### src/rtl/nt_obs_capture.sv
// Windowed observation of an Nt-node output: MISR signature, ones/toggle counts, rare-activation flag.
// Build option NT_OBS_TOGGLE_CNT_EN adds the toggle counter; without it toggle_cnt reads 0.
module nt_obs_capture #(
  parameter int unsigned        SIG_W       = 16,
  parameter logic [SIG_W-1:0]   POLY        = 16'hB400,
  parameter logic [SIG_W-1:0]   SEED        = 16'h0000,
  parameter int unsigned        WIN_LEN     = 256,
  parameter int unsigned        RARE_THRESH = 4,
  localparam int unsigned       CW          = $clog2(WIN_LEN + 1)
) (
  input  logic             I1294_clk,
  input  logic             I1301_rst,
  input  logic             obs_in,
  input  logic             start,
  input  logic             ack,
  output logic             busy,
  output logic             done,
  output logic [SIG_W-1:0] sig_out,
  output logic [CW-1:0]    ones_cnt,
  output logic [CW-1:0]    toggle_cnt,
  output logic             rare_flag
);

  typedef enum logic [1:0] {StIdle, StCapture, StDone} state_e;

  state_e           state;
  logic [CW-1:0]    sample_cnt;
  logic [SIG_W-1:0] sig_next;
  logic [CW-1:0]    ones_next;
  logic [CW-1:0]    zeros_next;
  logic [CW-1:0]    min_next;
  logic             rare_next;
  logic             last_sample;

  always_comb begin
    sig_next    = {obs_in, sig_out[SIG_W-1:1]} ^ (sig_out[0] ? POLY : '0);
    ones_next   = ones_cnt + CW'(obs_in);
    zeros_next  = CW'(WIN_LEN) - ones_next;
    min_next    = (ones_next < zeros_next) ? ones_next : zeros_next;
    rare_next   = (32'(min_next) <= RARE_THRESH);
    last_sample = (sample_cnt == CW'(WIN_LEN - 1));
  end

  always_ff @(posedge I1294_clk or posedge I1301_rst) begin
    if (I1301_rst) begin
      state      <= StIdle;
      busy       <= 1'b0;
      done       <= 1'b0;
      rare_flag  <= 1'b0;
      sig_out    <= '0;
      ones_cnt   <= '0;
      sample_cnt <= '0;
    end else begin
      unique case (state)
        StIdle: begin
          if (start) begin
            state      <= StCapture;
            busy       <= 1'b1;
            rare_flag  <= 1'b0;
            sig_out    <= SEED;
            ones_cnt   <= '0;
            sample_cnt <= '0;
          end
        end
        StCapture: begin
          sig_out    <= sig_next;
          ones_cnt   <= ones_next;
          sample_cnt <= sample_cnt + CW'(1);
          // Flag is taken from the count that includes the final sample.
          if (last_sample) begin
            state     <= StDone;
            busy      <= 1'b0;
            done      <= 1'b1;
            rare_flag <= rare_next;
          end
        end
        StDone: begin
          if (ack) begin
            state <= StIdle;
            done  <= 1'b0;
          end
        end
        default: state <= StIdle;
      endcase
    end
  end

`ifdef NT_OBS_TOGGLE_CNT_EN
  logic prev;

  always_ff @(posedge I1294_clk or posedge I1301_rst) begin
    if (I1301_rst) begin
      prev       <= 1'b0;
      toggle_cnt <= '0;
    end else if (state == StIdle && start) begin
      prev       <= obs_in;
      toggle_cnt <= '0;
    end else if (state == StCapture) begin
      prev       <= obs_in;
      toggle_cnt <= toggle_cnt + CW'(obs_in != prev);
    end
  end
`else
  assign toggle_cnt = '0;
`endif

endmodule

### config.mk
export PLATFORM = ihp-sg13g2
export DESIGN_NAME = nt_obs_capture
export DESIGN_NICKNAME = d
export VERILOG_FILES = /design/src/rtl/nt_obs_capture.sv
export SDC_FILE = /design/constraint.sdc
export NUM_CORES = 1
export LEC_CHECK = 0
export BUFFER_PORTS_ARGS = -buffer_cell sg13g2_buf_2
export CORE_MARGIN = 20
export CORE_UTILIZATION = 40
export CTS_CLUSTER_DIAMETER = 150
export DETAILED_ROUTE_END_ITERATION = 10
export GPL_TIMING_DRIVEN = 0
export SYNTH_ARGS = -nofsm -noshare
export SYNTH_HDL_FRONTEND = slang
export SYNTH_SLANG_ARGS = --single-unit
### constraint.sdc
create_clock -name I1294_clk -period 1.6 [get_ports I1294_clk]
set_clock_uncertainty 0.2 [all_clocks]
set_input_delay 0.16 -clock I1294_clk [delete_from_list [all_inputs] [get_ports I1294_clk]]
set_output_delay 0.16 -clock I1294_clk [all_outputs]
set_load 0.01 [all_outputs]
### ihp-sg13g2_excerpts/config.mk
# Excerpt of ihp-sg13g2/config.mk
# A value set with ?= is a default, which the design's own settings replace.
export DONT_USE_CELLS += \
sg13g2_lgcp_1 \
sg13g2_sighold \
sg13g2_slgcp_1 \
sg13g2_dfrbp_2
export MIN_ROUTING_LAYER    ?= Metal2
export MAX_ROUTING_LAYER    ?= Metal5
### ihp-sg13g2_excerpts/tech.lef
# Excerpt of ihp-sg13g2/lef/sg13g2_tech.lef
LAYER Metal2
  TYPE ROUTING ;
  DIRECTION VERTICAL ;
  PITCH 0.48 ;
  WIDTH 0.20 ;
END Metal2
LAYER Metal3
  TYPE ROUTING ;
  DIRECTION HORIZONTAL ;
  PITCH 0.42 ;
  WIDTH 0.20 ;
END Metal3
LAYER Metal4
  TYPE ROUTING ;
  DIRECTION VERTICAL ;
  PITCH 0.48 ;
  WIDTH 0.20 ;
END Metal4
LAYER Metal5
  TYPE ROUTING ;
  DIRECTION HORIZONTAL ;
  PITCH 0.42 ;
  WIDTH 0.20 ;
END Metal5
# Excerpt of ihp-sg13g2/lef/sg13g2_stdcell.lef
SITE CoreSite
  CLASS CORE ;
  SIZE 0.48 BY 3.78 ;
END CoreSite
### ihp-sg13g2_excerpts/setRC.tcl
# Excerpt of ihp-sg13g2/setRC.tcl
# Resistance in kohm and capacitance in pF, per um of wire. Final timing uses extracted values instead.
set_layer_rc -layer Metal2 -resistance 2.53519E-03 -capacitance 1.69121E-04
set_layer_rc -layer Metal3 -resistance 1.54329E-03 -capacitance 1.82832E-04
set_layer_rc -layer Metal4 -resistance 6.31424E-04 -capacitance 1.66454E-04
set_layer_rc -layer Metal5 -resistance 6.84051E-04 -capacitance 8.57431E-05
set_wire_rc -signal -resistance 2.07259E-03 -capacitance 1.73072E-04
set_wire_rc -clock -resistance 2.48603E-03 -capacitance 1.44812E-04
### ihp-sg13g2_excerpts/cells.lib
/* An excerpt, not the whole library; the values are those that the flow read. It holds, for a
   selection of cell families, the type with the most total area after synthesis (run 1). It also
   covers part of the worst setup path after synthesis (run 1). Some of that path's arcs have their
   delay table, in full. Everything else is left out. */
/* ihp-sg13g2/lib/sg13g2_stdcell_typ_1p20V_25C.lib */
library (sg13g2_stdcell_typ_1p20V_25C) {
  delay_model : table_lookup;
  capacitive_load_unit (1,pf);
  leakage_power_unit : "1pW";
  time_unit : "1ns";
  voltage_unit : "1V";
  nom_temperature : 25;
  nom_voltage : 1.2;
  operating_conditions (sg13g2_stdcell_typ_1p20V_25C) {
    process : 1;
    temperature : 25;
    voltage : 1.2;
  }
  lu_table_template (TIMING_DELAY_7x7ds1) {
    variable_1 : input_net_transition;
    variable_2 : total_output_net_capacitance;
  }
  cell (sg13g2_a22oi_1) {
    area : 10.8486;
    cell_leakage_power : 138.865;
    pin (Y) {
      direction : "output";
      function : "!((A1*A2)+(B1*B2))";
    }
    pin (A1) {
      direction : "input";
      capacitance : 0.00310361;
    }
    pin (A2) {
      direction : "input";
      capacitance : 0.00309569;
    }
    pin (B1) {
      direction : "input";
      capacitance : 0.00303787;
    }
    pin (B2) {
      direction : "input";
      capacitance : 0.00301539;
    }
  }
  cell (sg13g2_and4_2) {
    area : 16.3296;
    pin (X) {
      direction : "output";
      function : "(A*B*C*D)";
      timing () {
        related_pin : "B";
        timing_sense : positive_unate;
        timing_type : combinational;
        cell_rise (TIMING_DELAY_7x7ds1) {
          index_1 ("0.0186, 0.0966, 0.174, 0.3294, 0.6408, 1.263, 2.5074");
          index_2 ("0.001, 0.0468, 0.078, 0.1296, 0.216, 0.36, 0.6");
          values ( \
            "0.155848, 0.25536, 0.30266, 0.376285, 0.496737, 0.69657, 1.02923", \
            "0.186775, 0.286222, 0.333966, 0.40784, 0.528726, 0.729299, 1.0614", \
            "0.213057, 0.31363, 0.361474, 0.435589, 0.556512, 0.756445, 1.08883", \
            "0.255704, 0.359395, 0.407489, 0.482379, 0.603375, 0.803227, 1.13588", \
            "0.320903, 0.430683, 0.48027, 0.554422, 0.675076, 0.875278, 1.20759", \
            "0.414826, 0.538418, 0.589043, 0.663242, 0.784082, 0.982781, 1.3152", \
            "0.547761, 0.693038, 0.749237, 0.828113, 0.949777, 1.14785, 1.47862" \
          );
        }
      }
    }
    pin (A) {
      direction : "input";
      capacitance : 0.00237367;
    }
    pin (B) {
      direction : "input";
      capacitance : 0.00249258;
    }
    pin (C) {
      direction : "input";
      capacitance : 0.00249039;
    }
    pin (D) {
      direction : "input";
      capacitance : 0.0024971;
    }
  }
  cell (sg13g2_dfrbpq_1) {
    area : 48.9888;
    cell_leakage_power : 510.516;
    pin (Q) {
      direction : "output";
      function : "IQ";
    }
    pin (CLK) {
      direction : "input";
      capacitance : 0.00276968;
    }
    pin (D) {
      direction : "input";
      capacitance : 0.00141962;
    }
    pin (RESET_B) {
      direction : "input";
      capacitance : 0.00508666;
    }
    ff (IQ,IQN) {
      clear : "RESET_B'";
      clocked_on : "CLK";
      next_state : "D";
    }
  }
  cell (sg13g2_nor3_2) {
    area : 16.3296;
    pin (Y) {
      direction : "output";
      function : "!(A+B+C)";
      timing () {
        related_pin : "C";
        timing_sense : negative_unate;
        timing_type : combinational;
        cell_rise (TIMING_DELAY_7x7ds1) {
          index_1 ("0.0186, 0.0966, 0.174, 0.3294, 0.6408, 1.263, 2.5074");
          index_2 ("0.001, 0.0468, 0.078, 0.1296, 0.216, 0.36, 0.6");
          values ( \
            "0.0462979, 0.253526, 0.390759, 0.617562, 0.997037, 1.62928, 2.68308", \
            "0.0695274, 0.282839, 0.420789, 0.648393, 1.02916, 1.66096, 2.71514", \
            "0.0837911, 0.313448, 0.451341, 0.678827, 1.05892, 1.69223, 2.74592", \
            "0.103388, 0.372808, 0.514885, 0.74282, 1.1224, 1.75539, 2.80949", \
            "0.131708, 0.469908, 0.631673, 0.872589, 1.25616, 1.88833, 2.94145", \
            "0.171893, 0.606864, 0.806901, 1.08925, 1.50625, 2.1514, 3.20189", \
            "0.229713, 0.794729, 1.05377, 1.40776, 1.91268, 2.63493, 3.73142" \
          );
        }
      }
    }
    pin (A) {
      direction : "input";
      capacitance : 0.00575969;
    }
    pin (B) {
      direction : "input";
      capacitance : 0.0057518;
    }
    pin (C) {
      direction : "input";
      capacitance : 0.00557185;
    }
  }
  cell (sg13g2_o21ai_1) {
    area : 9.072;
    cell_leakage_power : 126.64;
    pin (Y) {
      direction : "output";
      function : "!((A1+A2)*B1)";
      timing () {
        related_pin : "A2";
        timing_sense : negative_unate;
        timing_type : combinational;
        cell_rise (TIMING_DELAY_7x7ds1) {
          index_1 ("0.0186, 0.0966, 0.174, 0.3294, 0.6408, 1.263, 2.5074");
          index_2 ("0.001, 0.0234, 0.039, 0.0648, 0.108, 0.18, 0.3");
          values ( \
            "0.0584838, 0.216364, 0.323736, 0.501108, 0.797254, 1.29094, 2.11355", \
            "0.0878974, 0.251992, 0.359716, 0.537206, 0.834034, 1.32767, 2.1505", \
            "0.108542, 0.286795, 0.394957, 0.572486, 0.869307, 1.3633, 2.186", \
            "0.138326, 0.351492, 0.466028, 0.646014, 0.942668, 1.43697, 2.25916", \
            "0.182284, 0.454787, 0.590403, 0.787454, 1.09313, 1.58775, 2.4096", \
            "0.246029, 0.602823, 0.773941, 1.01491, 1.36082, 1.8818, 2.7062", \
            "0.341258, 0.812032, 1.03885, 1.34698, 1.78162, 2.39048, 3.28783" \
          );
        }
      }
    }
    pin (A1) {
      direction : "input";
      capacitance : 0.00337155;
    }
    pin (A2) {
      direction : "input";
      capacitance : 0.0033406;
    }
    pin (B1) {
      direction : "input";
      capacitance : 0.00320963;
    }
  }
}
# [The excerpt's cells in the synthesized netlist (run 1)]
[synth_cell_usage] cell_type="dfrbpq_1" count=39 total_area_um2=1910.6
[synth_cell_usage] cell_type="o21ai_1" count=29 total_area_um2=263.1
[synth_cell_usage] cell_type="a22oi_1" count=23 total_area_um2=249.5
[synth_cell_usage] cell_type="nor3_2" count=2 total_area_um2=32.7
[synth_cell_usage] cell_type="and4_2" count=1 total_area_um2=16.3
[synth_cell_usage] cell_type="other types (21)" count=123 total_area_um2=1021.5
[synth_cell_usage] cell_type="all cells" count=217 total_area_um2=3493.7

# [Worst setup path after synthesis (run 1), arc by arc]
# OpenSTA, ideal clock, no wires.
[synth_path_start] kind="register to register" launch_clk_at_ns=0.0000
[synth_arcs] cell_type="dfrbpq_1" pins="CLK -> Q" edges="rise -> rise" input_slew_ns=0.0000 fanout=7 output_load_pF=0.0218 cell_delay_ns=0.2077 out_arrival_ns=0.2077
[synth_arcs] cell_type="and4_2" pins="B -> X" edges="rise -> rise" input_slew_ns=0.0968 fanout=5 output_load_pF=0.0168 cell_delay_ns=0.2212 out_arrival_ns=0.4289
[synth_arcs] cell_type="nand4_1" pins="C -> Y" edges="rise -> fall" input_slew_ns=0.0691 fanout=3 output_load_pF=0.0112 cell_delay_ns=0.1783 out_arrival_ns=0.6072
[synth_arcs] cell_type="nor3_2" pins="C -> Y" edges="fall -> rise" input_slew_ns=0.1615 fanout=5 output_load_pF=0.0147 cell_delay_ns=0.1495 out_arrival_ns=0.7567
[synth_arcs] cell_type="nand3_1" pins="B -> Y" edges="rise -> fall" input_slew_ns=0.1446 fanout=1 output_load_pF=0.0032 cell_delay_ns=0.1046 out_arrival_ns=0.8613
[synth_arcs] cell_type="o21ai_1" pins="A2 -> Y" edges="fall -> rise" input_slew_ns=0.0660 fanout=1 output_load_pF=0.0014 cell_delay_ns=0.0793 out_arrival_ns=0.9406
[synth_capture] arrival_time_ns=0.9406 required_time_ns=1.2718 slack_ns=0.3312

==> results.ini, run 1 <==
[die]
fp-row-count = 24
chipHeight_um = 133.5
dieArea_um2 = 17810
die_x_um = 133.5
ios = 42
taps = 0
core-area_um2 = 8448
initial_utilization_pct = 41.37

[timing]
worst_pin_slew_ns = 0.3011
fin_ws_ns = 0.08349
drv_fanout = 0
hold_viol = 0
fmax_ghz = 0.6594
min_period_ns = 1.517
slew-limit-headroom_pct = 87.99
hold_ws_ns = 0.1032
finalSetupViolCount = 0
rsz0062_at_grt = false
period_share_pct = 94.78
finalMaxSlewViolations = 0

[setup_path]
timing_worst_setup_path_type = primary input to register
cp-start-kind = primary input
required_ns = 1.50
crit_chain = dlygate4sd3_1 > buf_2 > nand4_1 > nor3_2 > a21oi_1 > o21ai_1 > o21ai_1
slowest_stage = dlygate4sd3_1
cp_top_family = simple AND/OR/NAND/NOR gates
worstPathMaxFanout = 8
critPathMaxStageDelay_ns = 0.35
path_buf_inv = 2
endpoint_kind = register
path_common_cell = o21ai_1
arrival_ns = 1.42

[yosys]
synth_flop_cell = dfrbpq_1
synth_area_per_cell_um2 = 16.10
synth_seq_area_share_pct = 54.69
synth_most_common_cell = dfrbpq_1
synth_top_area_share_pct = 54.69
synth_top_area_cell = dfrbpq_1
netlist_instances = 217
yosysWarnings = 1
yosys_register_bits = 39
synthTopCellsByArea = dfrbpq_1 55%, o21ai_1 7.5%, a22oi_1 7.1%
yosys-top-cells-count = 39 x dfrbpq_1, 31 x inv_1, 29 x o21ai_1
netlist_area_um2 = 3495
ys_types = 26

[route]
ant_nets = 0
dr_total_vias = 1651
wl_metal2_um = 3408
wirelength_um = 6513
drc = 0
wl_per_cell_um = 22.85
wl_metal3_um = 3027
drt_first_pass_iters = 4
dr_wl_metal4_um = 78
routed.top_layer = Metal4
drt_iter0_markers = 64
avgViaCountPerCell = 5.793

[clock_tree]
cts-root-buf = buf_4
numCtsBuffers = 9
clkTransAtPathRegs_ns = 0.04
postCtsSetupRepairBufs = 0
clk_latency_ns = 0.23
cts_tree = done
clockBufferDepth = 2
htree_num_levels = 3
clock_sinks = 39

[pwr]
p_per_area_nw_per_um2 = 739.4
total_power_uw = 3074
cellLeakagePower_uw = 0.2894
peakVddDrop_v = 0.005720

[layout]
areaGrowthSynthToFinish_pct = 18.95
layout-drive-gt1-share_pct = 20.00
antenna_cells = 0
fin_nets = 291

[placement]
dp_slack_ns = -0.1207
routabilityCongestion = 0.5084
io_buffers = 32
dpl.hpwl_um = 4952

[global_routing]
antenna_found_initial = 0
track_usage_pct = 5.145
grt_max_degree = 9
overflow = 0
grt_pass1_wl_um = 10110
grt_pass1_vias = 1658

[status]
status = finished clean

[min_path]
hp-class = register to register

[job]
drv_cap = 0

-- path summary, 6_finish.rpt --
path                                    start  depth (start not counted)  slack [ns]       endpoint
min in group asynchronous           I1301_rst                          3        0.12  sample_cnt[5]
worst min register to register      rare_flag                          2        0.10      rare_flag
worst max-delay path                   obs_in                          7        0.08    ones_cnt[8]
worst max register to register  sample_cnt[0]                          5        0.16      rare_flag
max in group asynchronous           I1301_rst                          4        0.67           busy
worst min-delay path                rare_flag                          2        0.10      rare_flag
-- area by class of cell --
class                           count  area, um^2
Tie cell                            9       65.32
Sequential cell                    39        1911
Clock inverter                      1       5.443
Fill cell                         492        4291
Buffer                             18       139.7
Timing Repair Buffer               50       462.7
Inverter                           31       170.6
Clock buffer                        9       130.6
Multi-Input combinational cell    128        1272
-- registers in the layout, summed over array words and instances (netlist names) --
register,cells
busy,1
done,1
ones_cnt,9
rare_flag,1
sample_cnt,9
sig_out,16
state,2
-- worst reg2reg max path, stage by stage, from the launching register on --
cell and delay [ns]:
dfrbpq_1 0.25, and4_2 0.24, nand4_1 0.21, nor3_2 0.20, nand3_1 0.12, o21ai_1 0.09
-- per-stage QoR --
step	instances	TNS, ns	cell area, um^2	util (%)
floorplan	225	0	3553	-
global placement	257	0	3843	45.49
finish	285	0	4157	49.21
CTS	285	0	4144	49.06
detailed placement	272	-2.253	3952	46.78
global route	285	0	4157	49.21
-- cell usage in the layout (no fill, tap or decap), types with 3 or more instances in the layout --
master,instances
a21oi_1,8
mux2_1,3
nand2_1,14
nand3_1,6
nor2_1,14
buf_4,10
xor2_1,4
buf_1,23
dfrbpq_1,39
a22oi_1,23
dlygate4sd3_1,3
nand4_1,4
a21o_1,3
inv_1,31
tielo,9
o21ai_1,29
nor3_1,5
buf_2,41
-- where the power goes --
group | switching, uW | internal [uW]
registers | 209 | 1770
logic | 330 | 336
clock network | 217 | 208
total | 756 | 2320
-- cells by family (layout without fill, tap and decap cells) --
group,after synthesis,in the layout,share of synthesized area (%)
buffers and inverters,49,109,8.829
other,1,9,0.2077
xor gates and xnor gates,4,4,1.662
AOI/OAI and AO/OA,64,64,18.26
and+or+nand+nor,56,56,14.23
muxes,4,4,2.129
DFF,39,39,54.69
-- metal layers --
layer	track usage (%)	vias up
Metal1	-	893
Metal4	0	0
Metal3	8.778	13
Metal5	0	-
Metal2	12.22	745
-- timing repair --
action	in CTS	in global routing
endpoints found under the hold margin	5	0
resized for setup	4	4
hold buffers	3	0
endpoints found under the setup margin	24	24
pin swaps	0	1
(Power assumes the default switching activity.)
==> run 2, diff against run 1 <==
Settings changed: ABC_AREA from default to 1.
Clock period 1.6 ns to 1.3 ns, I/O delays scaled along.
==> run 2 against run 1 <==
  * The flow now finishes with violations (setup timing)
  * Routed wire length increased by 11%
  * Sequential share of layout area fell by 1.5 points
  * Area after synthesis is 2.0% lower
  * Worst hold slack worse by 0.067 ns
  * Global-route usage grew 0.71 points
  * First-iteration DRC count grew 42%
  * Core utilization grew 4.7 points
  * Critical path depth increased by 3
  * Clock power rose by 40%
  * Critical path type is now register to register
==> results.ini, run 2 <==
[die]
dieArea_um2 = 17560
initial_utilization_pct = 42.73
taps = 0
chipHeight_um = 132.5
ios = 42
die_x_um = 132.5
fp-row-count = 23
core-area_um2 = 8012

[yosys]
yosys-top-cells-count = 41 x nand2_1, 39 x dfrbpq_1, 37 x o21ai_1
synth_top_area_cell = dfrbpq_1
synth_flop_cell = dfrbpq_1
synth_seq_area_share_pct = 55.80
yosys_register_bits = 39
yosysWarnings = 1
netlist_area_um2 = 3424
ys_types = 23
synthTopCellsByArea = dfrbpq_1 56%, o21ai_1 9.8%, nand2_1 8.7%
synth_top_area_share_pct = 55.80
synth_most_common_cell = nand2_1
netlist_instances = 222
synth_area_per_cell_um2 = 15.42

[global_routing]
grt_max_degree = 9
antenna_found_initial = 0
track_usage_pct = 5.857
grt.metal3_usage_pct = 8.629
overflow = 0
gr-max-usage-layer = Metal2
grt_use_metal2_pct = 15.69
metal4_usage_pct = 0.02691
grt_pass1_vias = 1677
grt_pass1_wl_um = 11180

[timing]
finalMaxSlewViolations = 0
finalSetupViolCount = 2
slew-limit-headroom_pct = 90.11
hold_ws_ns = 0.03633
hold_viol = 0
min_period_ns = 1.425
fin_ws_ns = -0.1253
period_share_pct = 109.6
fmax_ghz = 0.7016
rsz0062_at_grt = true
worst_pin_slew_ns = 0.2480
drv_fanout = 0

[clock_tree]
clkTransAtPathRegs_ns = 0.05
htree_num_levels = 3
cts_tree = done
clk_latency_ns = 0.23
clock_sinks = 39
numCtsBuffers = 9
clockBufferDepth = 2
cts-root-buf = buf_4

[placement]
routabilityCongestion = 0.4884
dpl.hpwl_um = 5157
io_buffers = 32
placed_area_um2 = 3861
dp_slack_ns = -0.3876

[setup_path]
arrival_ns = 1.34
worstPathMaxFanout = 3
endpoint_kind = register
cp-endpoint = rare_flag
reg2reg_setup_slack_ns = -0.13
r2r_cells = 10
worstReg2RegEnd = rare_flag
r2r-start = ones_cnt[1]
startpoint = ones_cnt[1]
required_ns = 1.21
cp-start-kind = register
timing_worst_setup_path_type = register to register

[status]
violations = setup timing
status = complete, but fails checks

[layout]
antenna_cells = 0
fin_nets = 312
largestRegisters = sig_out (16), ones_cnt (9), sample_cnt (9)
areaGrowthSynthToFinish_pct = 26.23
layout_commonest_cell = buf_1
layout-drive-gt1-share_pct = 24.36
post-route-util_pct = 53.94
final_cell_mix = 41 x buf_1, 37 x o21ai_1, 37 x nand2_1
largest_register_ffs = 16
top_register = sig_out
design_area_um2 = 4322

[pwr]
peakVddDrop_v = 0.005369
p_per_area_nw_per_um2 = 976.9
cellLeakagePower_uw = 0.2503

[route]
wl_per_cell_um = 23.14
wirelength_um = 7220
drt_iter0_markers = 91
drt_first_pass_iters = 4
ant_nets = 0
dr_total_vias = 1677
avgViaCountPerCell = 5.375
drc = 0

[min_path]
hp-class = primary input to register

[job]
drv_cap = 0

## run 2: cell count changes after synthesis, moves of 3 or more
cell,delta
buf_2,-5
a22oi_1,-21
o21ai_1,+8
xnor2_1,+4
nand2_2,+5
mux2_1,-3
nor2_1,-9
xor2_1,-3
nand2_1,+27
## run 2: cell type report
type,count,area (um^2)
clock inverters,1,5.443
multi-input cells,134,1236
inverters,34,196.0
tie cells,9,65.32
clock buffers,15,174.2
plain buffers,14,103.4
fillers,470,3690
flip-flops and latches,39,1920
repair buffers,66,622.3
## run 2: how the worst min path moves through the flow
stage / start / end / slack, ns / cells after the start
after global routing: obs_in / ones_cnt[1] / 0.04 / 5
after global placement: sample_cnt[2] / sample_cnt[2] / 0.08 / 2
after CTS: obs_in / ones_cnt[1] / 0.007 / 5
final: obs_in / ones_cnt[1] / 0.04 / 5
after floorplan: ack / done / 0.009 / 1
after detailed placement: ack / state[1] / 0.08 / 2
## run 2: power breakdown
| group | switching (uW) | internal, uW |
|---|---|---|
| Sequential | 226 | 2260 |
| Combinational | 617 | 524 |
| Clock | 286 | 308 |
| Total | 1130 | 3090 |
## run 2: cell families (layout without fill, tap and decap cells)
logic type      after synthesis  count (layout)  synth area share (%)
xor+xnor                      5               5                 2.120
simple gates                 79              79                 19.77
other cells                   1               9                0.2120
flops                        39              39                 55.80
buf+inv                      48             130                 8.426
compound gates               50              50                 13.67
## run 2: layer usage
layer | share of wire (%) | routed length, um
Metal2 | 56 | 4009
Metal3 | 42 | 3038
Metal4 | 2.4 | 171
Metal5 | 0 | 0
## run 2: repair_timing
item	4_1_cts	5_1_grt
endpoints found under the hold margin	4	0
pin swaps	8	11
hold buffers	3	0
setup endpoints to repair	42	30
setup buffers	21	4
resized for setup	15	15
## run 2: through the flow
step / cells / total power [uW] / setup TNS (ns)
6_report: 312 / 4222 / -0.1290
5_1_grt: 312 / 4460 / -0.5631
4_1_cts: 312 / 4230 / -0.07093
3_5_place_dp: 274 / 3554 / -8.443
3_3_place_gp: 262 / 3509 / -12.73
2_1_floorplan: 230 / 3091 / -0.02167
## run 2: critical path, stage by stage, from the launching register on
cell,delay [ns]
dfrbpq_2,0.20
inv_1,0.05
nor3_2,0.13
nand3_1,0.15
nor2b_2,0.08
nand3_1,0.15
nand2_2,0.08
a21oi_1,0.07
nor2_1,0.07
nand3_1,0.08
nand2_1,0.04
